### src/rtl/requant_arbiter_pkg.sv
// Shared definitions for the requantize arbiter: width helpers and FSM encoding.
package requant_arbiter_pkg;

   function automatic int unsigned clog2(input int unsigned n);
      int unsigned r;
      r = 0;
      for (int unsigned i = 0; i < 32; i++) begin
         if ((64'd1 << i) < 64'(n)) r = i + 1;
      end
      return r;
   endfunction

   // Tag must be at least one bit wide even for degenerate requester counts.
   function automatic int unsigned tag_width(input int unsigned nreq);
      return (nreq < 2) ? 1 : clog2(nreq);
   endfunction

   typedef enum logic [0:0] {
      StIdle  = 1'b0,
      StBurst = 1'b1
   } arb_state_e;

endpackage

### src/rtl/requant_fifo.sv
// Synchronous FIFO with occupancy count; same-cycle push and pop supported.
module requant_fifo
   import requant_arbiter_pkg::*;
#(
   parameter int unsigned WIDTH = 8,
   parameter int unsigned DEPTH = 4,
   localparam int unsigned AW   = clog2(DEPTH)
) (
   input  logic             clock,
   input  logic             reset,
   input  logic             push,
   input  logic [WIDTH-1:0] push_data,
   input  logic             pop,
   output logic [WIDTH-1:0] pop_data,
   output logic             empty,
   output logic [AW:0]      count
);

   logic [WIDTH-1:0] mem_q [DEPTH];
   logic [AW-1:0]    wr_q;
   logic [AW-1:0]    rd_q;
   logic [AW:0]      count_q;
   logic             full;
   logic             do_push;
   logic             do_pop;

   assign empty    = (count_q == '0);
   assign full     = (count_q == (AW + 1)'(DEPTH));
   assign count    = count_q;
   assign pop_data = mem_q[rd_q];
   assign do_pop   = pop && !empty;
   assign do_push  = push && (!full || do_pop);

   always_ff @(posedge clock or posedge reset) begin
      if (reset) begin
         for (int i = 0; i < int'(DEPTH); i++) mem_q[i] <= '0;
         wr_q    <= '0;
         rd_q    <= '0;
         count_q <= '0;
      end else begin
         if (do_push) begin
            mem_q[wr_q] <= push_data;
            wr_q        <= wr_q + 1'b1;
         end
         if (do_pop) rd_q <= rd_q + 1'b1;
         unique case ({do_push, do_pop})
            2'b10:   count_q <= count_q + 1'b1;
            2'b01:   count_q <= count_q - 1'b1;
            default: count_q <= count_q;
         endcase
      end
   end

   // Upstream credit accounting must keep a push from ever meeting a full FIFO.
   a_no_overflow : assert property (@(posedge clock) disable iff (reset)
      !(push && full && !pop))
      else $error("requant_fifo overflow attempt");

endmodule

### src/rtl/requant_arbiter.sv
// Round-robin burst arbiter feeding a shared fixed-latency requantize stage,
// tracking owner/last through the stage and buffering results in a FIFO.
module requant_arbiter
   import requant_arbiter_pkg::*;
#(
   parameter int unsigned NREQ       = 4,
   parameter int unsigned SIZE       = 8,
   parameter int unsigned RQ_LAT     = 1,
   parameter int unsigned FIFO_DEPTH = 4,
   localparam int unsigned TW        = tag_width(NREQ)
) (
   input  logic                   clock,
   input  logic                   reset,
   input  logic [NREQ-1:0]        req_valid,
   input  logic [NREQ-1:0]        req_last,
   input  logic [32*SIZE*NREQ-1:0] req_data,
   output logic [NREQ-1:0]        req_ready,
   output logic [32*SIZE-1:0]     rq_pixel_in,
   input  logic [8*SIZE-1:0]      rq_pixel_out,
   output logic                   out_valid,
   input  logic                   out_ready,
   output logic [8*SIZE-1:0]      out_data,
   output logic [TW-1:0]          out_tag,
   output logic                   out_last
);

   localparam int unsigned DW = 32 * SIZE;
   localparam int unsigned PW = 8 * SIZE;
   localparam int unsigned FW = PW + TW + 1;
   localparam int unsigned CW = clog2(FIFO_DEPTH) + 1;

   arb_state_e    state_q, state_d;
   logic [TW-1:0] owner_q, owner_d;
   logic [TW-1:0] rr_q, rr_d;
   logic [CW-1:0] inflight_q, inflight_d;

   logic [RQ_LAT-1:0] fl_valid_q;
   logic [RQ_LAT-1:0] fl_last_q;
   logic [TW-1:0]     fl_tag_q [RQ_LAT];

   logic          found;
   logic [TW-1:0] winner;
   logic [TW-1:0] sel;
   logic          accept;
   logic          acc_last;
   logic          credit;
   logic [CW:0]   occupancy;

   logic [CW-1:0] fifo_count;
   logic          fifo_empty;
   logic [FW-1:0] fifo_head;
   logic          fifo_push;
   logic [FW-1:0] fifo_push_data;

   function automatic logic [TW-1:0] next_idx(input logic [TW-1:0] x);
      return (32'(x) == NREQ - 1) ? '0 : x + 1'b1;
   endfunction

   // Conservative: entries leaving the FIFO this cycle are not counted as free.
   assign occupancy = {1'b0, fifo_count} + {1'b0, inflight_q};
   assign credit    = occupancy < (CW + 1)'(FIFO_DEPTH);

   always_comb begin
      int unsigned idx;
      found  = 1'b0;
      winner = '0;
      idx    = 0;
      for (int unsigned i = 0; i < NREQ; i++) begin
         idx = 32'(rr_q) + i;
         if (idx >= NREQ) idx = idx - NREQ;
         if (!found && req_valid[idx]) begin
            found  = 1'b1;
            winner = TW'(idx);
         end
      end
   end

   always_comb begin
      state_d     = state_q;
      owner_d     = owner_q;
      rr_d        = rr_q;
      req_ready   = '0;
      sel         = '0;
      accept      = 1'b0;
      acc_last    = 1'b0;
      rq_pixel_in = '0;
      if (!reset) begin
         unique case (state_q)
            StIdle: begin
               sel = winner;
               if (found) req_ready[winner] = credit;
            end
            StBurst: begin
               sel = owner_q;
               req_ready[owner_q] = credit;
            end
            default: ;
         endcase
         accept   = |(req_valid & req_ready);
         acc_last = req_last[sel];
         if (accept) begin
            rq_pixel_in = req_data[DW*sel +: DW];
            if (acc_last) begin
               state_d = StIdle;
               rr_d    = next_idx(sel);
            end else begin
               state_d = StBurst;
               owner_d = sel;
            end
         end
      end
   end

   always_comb begin
      inflight_d = inflight_q;
      unique case ({accept, fl_valid_q[RQ_LAT-1]})
         2'b10:   inflight_d = inflight_q + 1'b1;
         2'b01:   inflight_d = inflight_q - 1'b1;
         default: inflight_d = inflight_q;
      endcase
   end

   always_ff @(posedge clock or posedge reset) begin
      if (reset) begin
         state_q    <= StIdle;
         owner_q    <= '0;
         rr_q       <= '0;
         inflight_q <= '0;
      end else begin
         state_q    <= state_d;
         owner_q    <= owner_d;
         rr_q       <= rr_d;
         inflight_q <= inflight_d;
      end
   end

   // Sideband chain mirrors the requantize stage so tag/last meet their pixels.
   always_ff @(posedge clock or posedge reset) begin
      if (reset) begin
         fl_valid_q <= '0;
         fl_last_q  <= '0;
         for (int i = 0; i < int'(RQ_LAT); i++) fl_tag_q[i] <= '0;
      end else begin
         fl_valid_q[0] <= accept;
         fl_last_q[0]  <= accept && acc_last;
         fl_tag_q[0]   <= accept ? sel : '0;
         for (int i = 1; i < int'(RQ_LAT); i++) begin
            fl_valid_q[i] <= fl_valid_q[i-1];
            fl_last_q[i]  <= fl_last_q[i-1];
            fl_tag_q[i]   <= fl_tag_q[i-1];
         end
      end
   end

   assign fifo_push      = fl_valid_q[RQ_LAT-1];
   assign fifo_push_data = {rq_pixel_out, fl_tag_q[RQ_LAT-1], fl_last_q[RQ_LAT-1]};

   requant_fifo #(
      .WIDTH (FW),
      .DEPTH (FIFO_DEPTH)
   ) u_fifo (
      .clock     (clock),
      .reset     (reset),
      .push      (fifo_push),
      .push_data (fifo_push_data),
      .pop       (out_valid && out_ready),
      .pop_data  (fifo_head),
      .empty     (fifo_empty),
      .count     (fifo_count)
   );

   assign out_valid = !fifo_empty;
   assign out_data  = fifo_head[FW-1 -: PW];
   assign out_tag   = fifo_head[1 +: TW];
   assign out_last  = fifo_head[0];

endmodule
### config.mk
export PLATFORM = ihp-sg13g2
export DESIGN_NAME = requant_arbiter
export DESIGN_NICKNAME = d
export VERILOG_FILES = /design/src/rtl/requant_arbiter_pkg.sv /design/src/rtl/requant_fifo.sv /design/src/rtl/requant_arbiter.sv
export SDC_FILE = /design/constraint.sdc
export NUM_CORES = 1
export LEC_CHECK = 0
export BUFFER_PORTS_ARGS = -buffer_cell sg13g2_buf_1
export CAP_MARGIN = 10
export CORE_AREA = 20 20 472 475
export CTS_CLUSTER_DIAMETER = 200
export DETAILED_ROUTE_END_ITERATION = 10
export DIE_AREA = 0 0 492 495
export HOLD_SLACK_MARGIN = 0.08
export SLEW_MARGIN = 5
export SYNTH_ARGS = -nofsm -noshare
export SYNTH_HDL_FRONTEND = slang
export SYNTH_SLANG_ARGS = --single-unit
### constraint.sdc
create_clock -name clock -period 16 [get_ports clock]
set_input_delay 0.8 -clock clock [delete_from_list [all_inputs] [get_ports clock]]
set_output_delay 0.8 -clock clock [all_outputs]
set_load 0.02 [all_outputs]
; Word-level counts from Yosys, hierarchy flattened
; Index checks and enable logic that the tools add are counted.
[totals]
reg_bits = 287
latch_bits = 0
ramBits = 0
romBits = 0
input_bits = 1099
out_inout_bits = 328
word_cells = 132
n_memories = 0
[classes]
add_sub_neg = 15
n_mul = 0
div_mod_pow = 0
n_lt_le_gt_ge = 17
eq_ne = 6
shift = 1
muxes = 48
n_bitwise = 8
n_reduce_logical = 23
[op_table]
columns = op, n
row1 = 1024-bit by 11-bit variable part select with 256-bit output, 1
row2 = 256-bit two-way mux, 2
row3 = 268-bit bitwise mux, 1
row4 = 67-bit two-way mux, 3
row5 = 67-bit binary-select mux with 2-bit select, 1
row6 = 67-bit demux with 2-bit select, 1
row7 = 32-bit by 3-bit less-than comparator with 1-bit output (second input constant), 4
row8 = 32-bit two-way mux, 4
row9 = 2-bit two-way mux, 8
row10 = 3-bit >= comparator (second input constant), 5
row11 = 1-bit two-way mux, 14
row12 = 4-bit bitwise AND, 3
row13 = 4-bit two-way mux, 3
row14 = 3-bit one-hot mux with 2 select lines, 2
row15 = 3-bit by 3-bit subtractor with 4-bit output (second input constant), 3
row16 = 1-bit binary-select mux with 2-bit select, 5
row17 = 1-bit logical AND, 10
row18 = 2-bit by 3-bit less-than comparator with 1-bit output (second input constant), 3
row19 = 4-bit one-hot mux with 2 select lines, 1
row20 = 2-bit by 1-bit adder with 2-bit output (second input constant), 3
row21 = 2-bit by 2-bit adder with 3-bit output (second input constant), 2
row22 = 3-bit by 1-bit adder with 3-bit output (second input constant), 2
row23 = 2-bit == test (second input constant), 3
row24 = 2-bit NOT with 3-bit output, 2
row25 = other kinds (20), 32

; Depth between registers and ports, before layout
; Gate-level depths: netlist (run 1).
[logic_depth]
word_depth = 27
ltp_mapped = 13
mapped_depth_nobuf = 7

; Modules after synthesis
; From an unflattened synthesis (run 1), not the netlist that was laid out.
[unflattened]
cells_unflattened = 1392
hier_area_um2 = 37552.6
[by_module_without_submodules]
columns = module, n_inst, cells_each, area_per_inst_um2, seq_area_each_um2
row1 = requant_fifo, 1, 704, 22698.1, 13471.9
row2 = requant_arbiter, 1, 688, 14854.5, 587.9

; Worst setup path before layout (run 1)
; Ideal clock, no wire load.
[synth_path]
path_kind = in2out
start = input req_valid[2]
end = output rq_pixel_in[100]
arrival_time_ns = 2.069
required_time_ns = 15.200
slack_ns = 13.131
path_stages = 13
n_path_buf = 6
cell_sequence = buf_16 > nand3b_1 > o21ai_1 > a221oi_1 > buf_4 > or3_1 > a221oi_1 > buf_8 > nor2_2 > buf_8 > buf_16 > buf_16 > and2_1
[synth_via]
elab_chain_len = 24
word_cells_on_any_way = 38
cone_classes = 2 x order compare / 1 x shift / 25 x mux / 2 x bitwise / 8 x reduce/logical
[synth_lines]
columns = item, line
row1 = from (decl), requant_arbiter.sv:14  ; input logic [NREQ-1:0] req_valid,
row2 = 1-bit binary-select mux with 2-bit select, requant_arbiter.sv:71  ; if (!found && req_valid[idx]) begin
row3 = 1-bit two-way mux (not written as such), requant_arbiter.sv:71
row4 = 1-bit two-way mux, requant_arbiter.sv:71
row5 = 1-bit zero test, requant_arbiter.sv:71
row6 = 1-bit logical AND, requant_arbiter.sv:71
row7 = 1-bit two-way mux, requant_arbiter.sv:71
row8 = 1-bit zero test, requant_arbiter.sv:71
row9 = 1-bit logical AND, requant_arbiter.sv:71
row10 = [8 not listed], --
row11 = 4-bit bitwise AND (no line), --
row12 = 4-bit two-way mux, requant_arbiter.sv:91  ; if (found) req_ready[winner] = credit;
row13 = 4-bit one-hot mux with 2 select lines, requant_arbiter.sv:88  ; unique case (state_q)
row14 = 4-bit two-way mux, requant_arbiter.sv:87  ; if (!reset) begin
row15 = 4-bit bitwise AND, requant_arbiter.sv:99  ; accept = |(req_valid & req_ready);
row16 = 4-bit OR reduction, requant_arbiter.sv:99
row17 = 256-bit two-way mux *, requant_arbiter.sv:101  ; if (accept) begin
row18 = 256-bit two-way mux *, requant_arbiter.sv:87
row19 = to (decl), requant_arbiter.sv:18  ; output logic [32*SIZE-1:0] rq_pixel_in,
; Every way passes the cells marked *; elsewhere a longest branch is shown, timed or not. The select of a mux whose other input is x is not followed.

; Worst setup path after layout (run 1)
[layout_path]
start = input req_valid[0]
end = output rq_pixel_in[168]
; The elaborated chain is that of the path after synthesis.

==> impl_results.md, run 1 <==
* RSZ-0062 raised after global routing: false
* Synthesized cell area at 37600 um^2
* HP Class: flip-flop to flip-flop
* Layout cell share with drive strength beyond 1 at 2.08%
* Initial Util at 18.5%
* Max Freq at 0.189 GHz
* Cell variety after synth at 37
* Min Clock Period, post-route at 5280 ps
* Syn Nets at 2524
* GPL Wtd Cong at 0.851
* Worst-path fanout max at 8
* Switching part of the total power at 18.2%
* Routed Antenna Nets at 0
* Port bufs at 1426
* CTS root buffer: buf_16
* Most frequent cells in the layout: buf_1, mux4_1, dfrbpq_1
* Worst-Skew Late Latency at 280 ps
* Worst setup SP type: input pin
* Sequential cell area fraction in the yosys report at 37.4%
* Clk sinks at 287
* Avg Inst Size Synth at 26.4 um^2
* IO Pins at 1427
* Hold_buf cts at 0
* CP arrival at 4480 ps
* Rows at 119
* Number of DRC markers in iteration 0 at 1899
* Tap cells at 0
* Die area at 244000 um^2
* Total chip power at 2.05 mW
* Post-DP HPWL at 218000 um
* Cells resized by post-CTS repair at 0
* Die W at 492 um
* Pwr dens at 41.6 nW/um^2
* Power share of the clock group at 32.9%
* Core Util, Final at 24.3%
* Setup violators final at 0
* Post-DR wirelength/cell at 78.2 um
* Max-fanout violation count at 0
* Placed cell count at 2930
* Setup slack at placement at 10740 ps
* Core area at 203000 um^2
* Gate Count Post-Synth at 1425
* Final Skew at 12.1 ps
* Main synth FF type: dfrbpq_1
* Switch Pwr at 0.372 mW
* WP data required at 15200 ps
* TNS Setup at 0 ps
* Max clock buf depth at 3
* Largest net degree at the start of global routing at 9
* # Max-Cap Violations at 0
* Slew Limit Headroom at 66.1%
* Share of total power in combinational logic at 19.2%
* P&R area growth vs syn at 31.3%
* Via density at 7.12
* Congestion Overflow GR at 0
* Critical Path Sink Type: output pin
* DRT Pass-1 Iters at 5
* Internal at 1.67 mW
* Pleak at 9870 nW
* Final worst slack at 10720 ps
* Total GRT Usage at 11.9%
* Hold Violations, Final at 0
* CP Class: input pin to output pin
* CTS Buf Count at 45
* Vias in the first global route at 22100
* Nets at 4076
* Most common cell after layout, fill and taps aside: buf_1
* Filler cell count at 13900
* Synth warnings at 1
* Die Ht at 495 um
* Fin cells at 3001
* # DRC at 0
* Register area at 14100 um^2
* Worst slew pin tran at 850 ps
* Fin. max-slew vios at 0
* Sequential power share at 47.8%
* Post-Route WL at 235000 um
* Post-CTS Setup Repair Bufs at 0
* Multi-input combinational cell area at 20800 um^2
* Worst vdd ir at 0.00144 V
* #FFs+latches synth at 287
* DR vias at 21400
* CTS tree: done
* CTS clk-pin slew, worst paths at 20 ps
* Initial antenna violation count at 127
* Status: finished clean
* First-pass GRT wire length at 288000 um
* Clock H-tree levels at 3
* Tcrit/Tclk final at 33.0%
area by class of cell:
class                      count  share of cell area (%)
multi-input combinational    966                    42.1
antenna                       21                   0.232
timing repair buffer        1666                    24.5
clock inverter                 1                  0.0110
sequential                   287                    28.5
inverter                      11                   0.129
clock buffer                  49                    4.50
metal layers:
| metal | GRT usage, % | vias up | wire length, um |
|---|---|---|---|
| Metal5 | 0.344 | - | 3670 |
| Metal4 | 3.69 | 243 | 23700 |
| Metal3 | 19.2 | 1388 | 104000 |
| Metal2 | 25.3 | 10500 | 103000 |
| Metal1 | - | 9239 | - |
worst max-delay path: stages:
cell	delay, ps
buf_1	100
buf_1	190
a221oi_1	180
nor3_2	310
buf_1	310
buf_1	400
buf_1	390
buf_1	380
buf_1	340
buf_1	360
mux4_1	250
and2_1	90
buf_1	350
final timing paths:
path                                   from           endpoint  slack (ps)  depth (start not counted)
max in group asynchronous             reset   u_fifo.mem_q[84]       13150                         10
min reg2reg                u_fifo.mem_q[71]   u_fifo.mem_q[71]         310                          1
max                            req_valid[0]   rq_pixel_in[168]       10720                         13
max reg2reg                 u_fifo.count[0]  u_fifo.mem_q[230]       13180                         11
min in group asynchronous             reset  u_fifo.mem_q[131]         970                          2
min                        u_fifo.mem_q[71]   u_fifo.mem_q[71]         310                          1
kinds of logic after synthesis:
group | Yosys count | synth area share [%]
xor+xnor | 8 | 0.309
buf+inv | 172 | 7.27
compound gates | 32 | 0.922
mux | 596 | 46.0
flops | 287 | 37.4
simple gates | 330 | 8.10
registers in the layout (all words and copies together), names as in the netlist:
signal / flops
u_fifo.count: 3
owner_q: 2
state_q: 1
fifo_push: 1
u_fifo.rd_q: 2
u_fifo.mem_q: 268
rr_q: 2
u_fifo.wr_q: 2
fl_last_q: 1
inflight_q: 3
fl_tag_q: 2
synth_stat cells, types with 2 or more instances:
master	number	area (um^2)
dfrbpq_1	287	14100
buf_2	56	508
a21o_1	3	38.1
nand4_1	2	21.8
o21ai_1	14	127
buf_8	12	283
mux4_1	324	12300
and2_1	259	2350
or4_2	2	32.7
nor2b_1	3	27.2
inv_1	9	49.0
nand2_1	9	65.3
or2_1	2	18.1
nand3b_1	4	50.8
mux2_1	271	4920
nand2b_2	2	29.0
a221oi_1	7	102
nand2b_1	9	81.6
inv_2	2	14.5
nor2_1	12	87.1
and3_1	2	25.4
or3_1	3	38.1
buf_16	30	1360
buf_1	55	399
nor2_2	3	32.7
buf_4	8	116
nor3_1	9	81.6
nand3_1	5	45.4
xnor2_1	7	102
nor3_2	2	32.7
a21oi_1	6	54.4
through the flow:
stage,hold WS [ps],cell area (um^2)
2_1_floorplan,299,37600
3_3_place_gp,308,47000
3_5_place_dp,309,47000
4_1_cts,317,49200
5_1_grt,323,49300
6_report,313,49300
power by group through the flow:
stage               Clock (mW)  Sequential [mW]  Combinational (mW)
floorplan                    0            0.996               0.266
global placement             0            0.989               0.387
detailed placement           0            0.989               0.390
CTS                      0.667            0.981               0.391
global route             0.691            0.982               0.407
finish                   0.675            0.981               0.395
Power figures use the tool's default switching activity.
==> run 2: changes to the inputs <==
- ABC_AREA: default -> 1
- CORE_AREA: 20 20 472 475 -> 20 20 469 472
- DIE_AREA: 0 0 492 495 -> 0 0 489 492
- clock period: 16 -> 4.6 ns (I/O delays scaled with it)
==> run 2 against run 1 <==
Final area is 3.3% higher. Area after synthesis is 1.2% lower. Critical path depth is 9 higher. Sequential share of layout area is 0.92 points lower. Global-route usage is 1.7 points higher. Core utilization is 1.2 points higher. Worst hold slack worse by 120 ps. Largest cell class unchanged.
==> impl_results.md, run 2 <==
* Initial antenna violation count at 83 (-35%)
* Rows at 118 (-0.84%)
* Reg2reg start: rr_q[0]
* # DRC at 0 (unchanged)
* Critical Path Sink Type: output pin
* TNS Setup at 0 ps (unchanged)
* Filler cell count at 14300 (+3.0%)
* # Max-Cap Violations at 0 (unchanged)
* Post-DP HPWL at 243000 um (+12%)
* Clk sinks at 287 (unchanged)
* Max FFs per register at 268 (unchanged)
* Share of total power in combinational logic at 59.0% (+40 points)
* CP Class: flip-flop to output pin
* P&R area growth vs syn at 37.4%
* Sequential power share at 28.0% (-20 points)
* Switch Pwr at 8.91 mW (+2300%)
* Metal3 wire length at 114000 um (+9.6%)
* Placed cell count at 4557 (+56%)
* Worst-Skew Late Latency at 270 ps (about the same)
* Max clock buf depth at 3 (unchanged)
* GPL Wtd Cong at 0.948 (+11%)
* Metal4 WL at 36100 um (+52%)
* Die Ht at 492 um (-0.61%)
* Slew Limit Headroom at 74.8% (+8.7 points)
* Pleak at 9450 nW (-4.2%)
* HP Class: input pin to flip-flop
* Worst hold slack at 194 ps (-120 ps)
* R2R Path End: inflight_q[1]
* Largest Register: u_fifo.mem_q
* Multi-input combinational cell area at 18800 um^2 (-9.6%)
* Top cells by area, synth: dfrbpq_1, o21ai_1, a221oi_1
* Internal at 9.16 mW (+450%)
* Worst slew pin tran at 631 ps (-218 ps)
* Routed Antenna Nets at 0 (unchanged)
* Hold Path Origin: rq_pixel_out[9]
* Worst Hold End: u_fifo.mem_q[146]
* Post-CTS Setup Repair Bufs at 0 (unchanged)
* Number of DRC markers in iteration 0 at 3402 (+79%)
* Via density at 6.74 (-5.4%)
* Tap cells at 0 (unchanged)
* CTS root buffer: buf_16
* IO Pins at 1427 (unchanged)
* Die area at 241000 um^2 (-1.2%)
* Register area at 14100 um^2 (unchanged)
* Tcrit/Tclk final at 83.4%
* Most frequent cells in the layout: buf_1, o21ai_1, nand2_1
* Avg Inst Size Synth at 12.5 um^2 (-52%)
* First-pass GRT wire length at 334000 um (+16%)
* Switching part of the total power at 49.3% (+31 points)
* RSZ-0062 raised after global routing: false
* Core area at 200000 um^2 (-1.5%)
* Max Freq at 0.261 GHz
* FF-to-FF path depth at 22 (+11)
* Most common cell after layout, fill and taps aside: buf_1
* Depth of the worst hold-timing path at 3 (+2)
* Cell variety after synth at 28 (-24%)
* Post-DR wirelength/cell at 57.1 um (-27%)
* Final Skew at 11.7 ps (-0.397 ps)
* Synth area leader: dfrbpq_1
* #FFs+latches synth at 287 (unchanged)
* CP arrival at 3610 ps (-870 ps)
* DRT Pass-1 Iters at 6 (+1)
* Cells resized by post-CTS repair at 0 (unchanged)
* Initial Util at 18.5% (+0.047 points)
* Nets at 5703 (+40%)
* DR vias at 31400 (+47%)
* Syn Nets at 4059 (+61%)
* Port bufs at 1426 (unchanged)
* Die W at 489 um (-0.61%)
* Power share of the clock group at 13.0% (-20 points)
* Worst-path fanout max at 8 (unchanged)
* CTS clk-pin slew, worst paths at 30 ps (about the same)
* Synthesized cell area at 37100 um^2 (-1.2%)
* Fin cells at 4653 (+55%)
* CTS tree: done
* Setup violators final at 0 (unchanged)
* Max-fanout violation count at 0 (unchanged)
* Total GRT Usage at 13.6% (+1.7 points)
* Layout cell share with drive strength beyond 1 at 1.89% (-0.19 points)
* Min Clock Period, post-route at 3840 ps
* Post-synth top cells: o21ai_1, nand2_1, a21oi_1, inv_1, dfrbpq_1
* Gate Count Post-Synth at 2960 (+110%)
* Fin. max-slew vios at 0 (unchanged)
* Hold Violations, Final at 0 (unchanged)
* Status: finished clean
* Synth warnings at 1 (unchanged)
* Hold_buf cts at 0 (unchanged)
* WP data required at 4370 ps (-10830 ps)
* Post-Route WL at 266000 um (+13%)
* Main synth FF type: dfrbpq_1
* Worst setup SP type: flip-flop
* Pwr dens at 355 nW/um^2 (+750%)
* Synth top area share at 37.9% (+0.47 points)
* Sequential cell area fraction in the yosys report at 37.9% (+0.47 points)
* Fin area at 51000 um^2 (+3.3%)
* CTS Buf Count at 45 (unchanged)
* Largest net degree at the start of global routing at 9 (unchanged)
* Vias in the first global route at 29500 (+34%)
* R2R Setup Slk at 1480 ps (-11700 ps)
* DP Area at 48500 um^2 (+3.2%)
* Worst vdd ir at 0.00792 V (+450%)
* Routed Metal2 length at 111000 um (+7.4%)
* Clock H-tree levels at 3 (unchanged)
* Most frequent cell after synthesis: o21ai_1
* Total chip power at 18.1 mW (+780%)
* Congestion Overflow GR at 0 (unchanged)
[run 2: worst max-delay path by stage]
stage,from,to,slack [ps]
after floorplan,reset,rq_pixel_in[237],1130
after global placement,rr_q[0],rq_pixel_in[200],1120
after detailed placement,rr_q[0],rq_pixel_in[200],1050
after CTS,rr_q[0],rq_pixel_in[200],710
after global routing,rr_q[0],rq_pixel_in[205],390
final,rr_q[0],rq_pixel_in[181],760
[run 2: power groups by stage]
stage | Sequential [mW] | Combinational, mW | Clock (mW)
detailed placement | 5.09 | 10.4 | 0
global route | 5.14 | 11.5 | 2.45
CTS | 5.07 | 10.5 | 2.35
global placement | 5.07 | 10.3 | 0
finish | 5.07 | 10.7 | 2.35
floorplan | 4.99 | 5.95 | 0
[run 2: logic make-up after synthesis]
family	Yosys count	share of synthesized area [%]
simple gates	762	15.3
compound gates	1258	34.9
xor+xnor	13	0.508
flops	287	37.9
buf+inv	640	11.5
[run 2: routing by layer]
metal,vias to the layer above,track usage [%],share of wire (%)
Metal1,13800,-,-
Metal2,14900,28.4,42
Metal3,2212,21.4,43
Metal5,-,0.367,1.8
Metal4,478,5.48,14
[run 2: cell type report]
class	count	area share, %
sequential	287	27.6
clock buffer	49	4.36
inverter	352	3.80
timing repair buffer	1885	26.9
antenna	46	0.491
clock inverter	1	0.0107
multi-input combinational	2033	36.9
[run 2: worst max-delay path: stages (launching register included)]
cell and delay (ps):
dfrbpq_1 200, buf_1 220, xnor2_1 210, nor2_1 90, nor2_1 100, nand2_1 60, nand3_1 50, nand3_1 110
nand2_2 210, buf_1 150, nand3_1 130, nor2_2 80, nor2_1 60, nand2_2 40, nand2_2 320, buf_1 240
buf_1 150, buf_1 190, buf_1 180, buf_1 140, buf_1 150, nor2_1 100, buf_1 140
[run 2: per-stage QoR]
stage	util [%]	setup WS [ps]
finish	25.5	762
detailed placement	24.2	1050
CTS	25.4	713
global placement	24.2	1120
floorplan	-	1130
global route	25.5	393
==> run 3: changes to the inputs <==
- ABC_AREA: 1 -> 0
- CORE_AREA: 20 20 469 472 -> 20 20 472 475
- DIE_AREA: 0 0 489 492 -> 0 0 492 495
- clock period: 4.6 -> 3.46 ns (I/O delays scaled with it)
==> run 3 against run 2 <==
Register-to-register slack worse by 160 ps. Non-clock buffer count fell by 180. Core utilization shrank 0.33 points. Worst hold slack worse by 52 ps. Cell count is 34% lower. Total power shrank 48%. Setup slack lost 190 ps. First-iteration DRC count is 33% lower. Critical path depth fell by 9. Global-route usage down 1.5 points. Critical path type unchanged. Largest power group is now sequential cells.
==> impl_results.md, run 3 (synthesis results as in run 1) <==
* Status: finished clean
* DR vias at 21600 (-31%)
* FF-to-FF path depth at 8 (-64%)
* Initial Util at 18.5% (-0.047 points)
* CTS clk-pin slew, worst paths at 30 ps (about the same)
* Max FFs per register at 268 (unchanged)
* Most frequent cells in the layout: buf_1, mux4_1, dfrbpq_1
* Largest stage delay on the critical path at 260 ps (-60 ps)
* Critical path launch point: rr_q[1]
* Congestion Overflow GR at 0 (unchanged)
* Pleak at 9820 nW (+3.8%)
* Total GRT Usage at 12.2% (-1.5 points)
* Most common cell after layout, fill and taps aside: buf_1
* Tcrit/Tclk final at 83.5%
* CP cell instances: buf_1 -> nor2_2 -> a21o_1 -> a221oi_1 -> or3_1 -> a221oi_1 -> nor2_2 -> buf_8 -> buf_2 -> buf_1 -> buf_1 -> and2_1 -> buf_1
* Port bufs at 1426 (unchanged)
* HP Class: input pin to flip-flop
* Total chip power at 9.44 mW (-48%)
* Final worst slack at 570 ps (-192 ps)
* Reg2reg start: rr_q[1]
* Post-DP HPWL at 222000 um (-8.8%)
* Post-CTS Setup Repair Bufs at 0 (unchanged)
* GPL Wtd Cong at 0.879 (-7.3%)
* Pwr dens at 185 nW/um^2 (-48%)
* Fin. max-slew vios at 0 (unchanged)
* Critical Path Sink Type: output pin
* Setup slack at placement at 606 ps (-447 ps)
* R2R Setup Slk at 1320 ps (-160 ps)
* WP buf/inv at 6 (-3)
* Rows at 119 (+0.85%)
* Die area at 244000 um^2 (+1.2%)
* Slew Limit Headroom at 76.8% (+2.0 points)
* DRT Pass-1 Iters at 7 (+1)
* WP data required at 3290 ps (-1080 ps)
* RSZ-0062 raised after global routing: false
* Largest Register: u_fifo.mem_q
* CP top delay family: buffers and inverters
* Max-fanout violation count at 0 (unchanged)
* Post-DR wirelength/cell at 78.4 um (+37%)
* IO Pins at 1427 (unchanged)
* Die W at 492 um (+0.61%)
* Core area at 203000 um^2 (+1.5%)
* Worst-Skew Late Latency at 270 ps (about the same)
* P&R area growth vs syn at 35.9%
* Routed Antenna Nets at 0 (unchanged)
* Worst slew pin tran at 582 ps (-49.2 ps)
* Max Freq at 0.346 GHz
* Placed cell count at 2963 (-35%)
* CP Class: flip-flop to output pin
* Worst-path fanout max at 8 (unchanged)
* Hold Path Origin: rq_pixel_out[58]
* Post-Route WL at 239000 um (-10%)
* Max clock buf depth at 3 (unchanged)
* WP depth at 13 (-41%)
* CTS root buffer: buf_16
* Via density at 7.07 (+4.9%)
* Worst vdd ir at 0.00338 V (-57%)
* Hold Violations, Final at 0 (unchanged)
* TNS Setup at 0 ps (unchanged)
* Clk sinks at 287 (unchanged)
* Vias in the first global route at 22000 (-25%)
* Layout cell share with drive strength beyond 1 at 5.47% (+3.6 points)
* Number of DRC markers in iteration 0 at 2263 (-33%)
* Die Ht at 495 um (+0.61%)
* CTS Buf Count at 45 (unchanged)
* Crit path capture: rq_pixel_in[66]
* CP dominant cell by count: buf_1
* Fin cells at 3050 (-34%)
* Min Clock Period, post-route at 2890 ps
* # DRC at 0 (unchanged)
* Tap cells at 0 (unchanged)
* CP arrival at 2720 ps (-890 ps)
* Worst setup SP type: flip-flop
* Clock H-tree levels at 3 (unchanged)
* # Max-Cap Violations at 0 (unchanged)
* Critical-path top delay cell: a221oi_1
* Initial antenna violation count at 144 (+73%)
* R2R Path End: rr_q[0]
* Nets at 4115 (-28%)
* First-pass GRT wire length at 293000 um (-12%)
* Largest net degree at the start of global routing at 9 (unchanged)
* Core Util, Final at 25.1% (-0.33 points)
* Setup violators final at 0 (unchanged)
* CTS tree: done
* Final Skew at 18.1 ps (+6.46 ps)
-- run 3: how the worst min path moves through the flow --
stage,to,slack [ps],depth (start not counted)
2_1_floorplan,u_fifo.mem_q[194],300,1
3_3_place_gp,u_fifo.mem_q[76],310,1
3_5_place_dp,u_fifo.mem_q[192],310,1
4_1_cts,u_fifo.mem_q[17],90,2
5_1_grt,u_fifo.mem_q[18],80,2
6_report,u_fifo.mem_q[195],140,2
-- run 3: layer usage --
metal | up-vias | global-route usage [%] | routed length, um
Metal1 | 9326 | - | -
Metal2 | 10500 | 25.5 | 105000
Metal3 | 1469 | 19.9 | 107000
Metal4 | 258 | 3.97 | 24600
Metal5 | - | 0.174 | 2610
-- run 3: final cells by class --
cell class | count | area (um^2)
Multi-Input combinational cell | 966 | 20800
Clock inverter | 1 | 5.44
Clock buffer | 49 | 2220
Timing Repair Buffer | 1705 | 13800
Antenna cell | 31 | 169
Inverter | 11 | 65.3
Fill cell | 13800 | 152000
Sequential cell | 287 | 14100
-- run 3: what timing repair did --
action                    in CTS  in global routing
hold endpoints to repair       0                  7
resized for setup              0                  0
hold buffers                   0                  6
-- run 3: through the flow --
step           hold slack [ps]  area, um^2
6_report                   142       51100
5_1_grt                   80.3       51100
4_1_cts                   90.3       50800
3_5_place_dp               309       48600
3_3_place_gp               308       48600
2_1_floorplan              299       37600
-- run 3: power by group --
| group | switching, mW | total, mW | internal (mW) |
|---|---|---|---|
| registers | 0.0207 | 4.53 | 4.51 |
| clock network | 1.03 | 3.10 | 2.06 |
| logic | 0.662 | 1.82 | 1.15 |
| total | 1.71 | 9.44 | 7.72 |
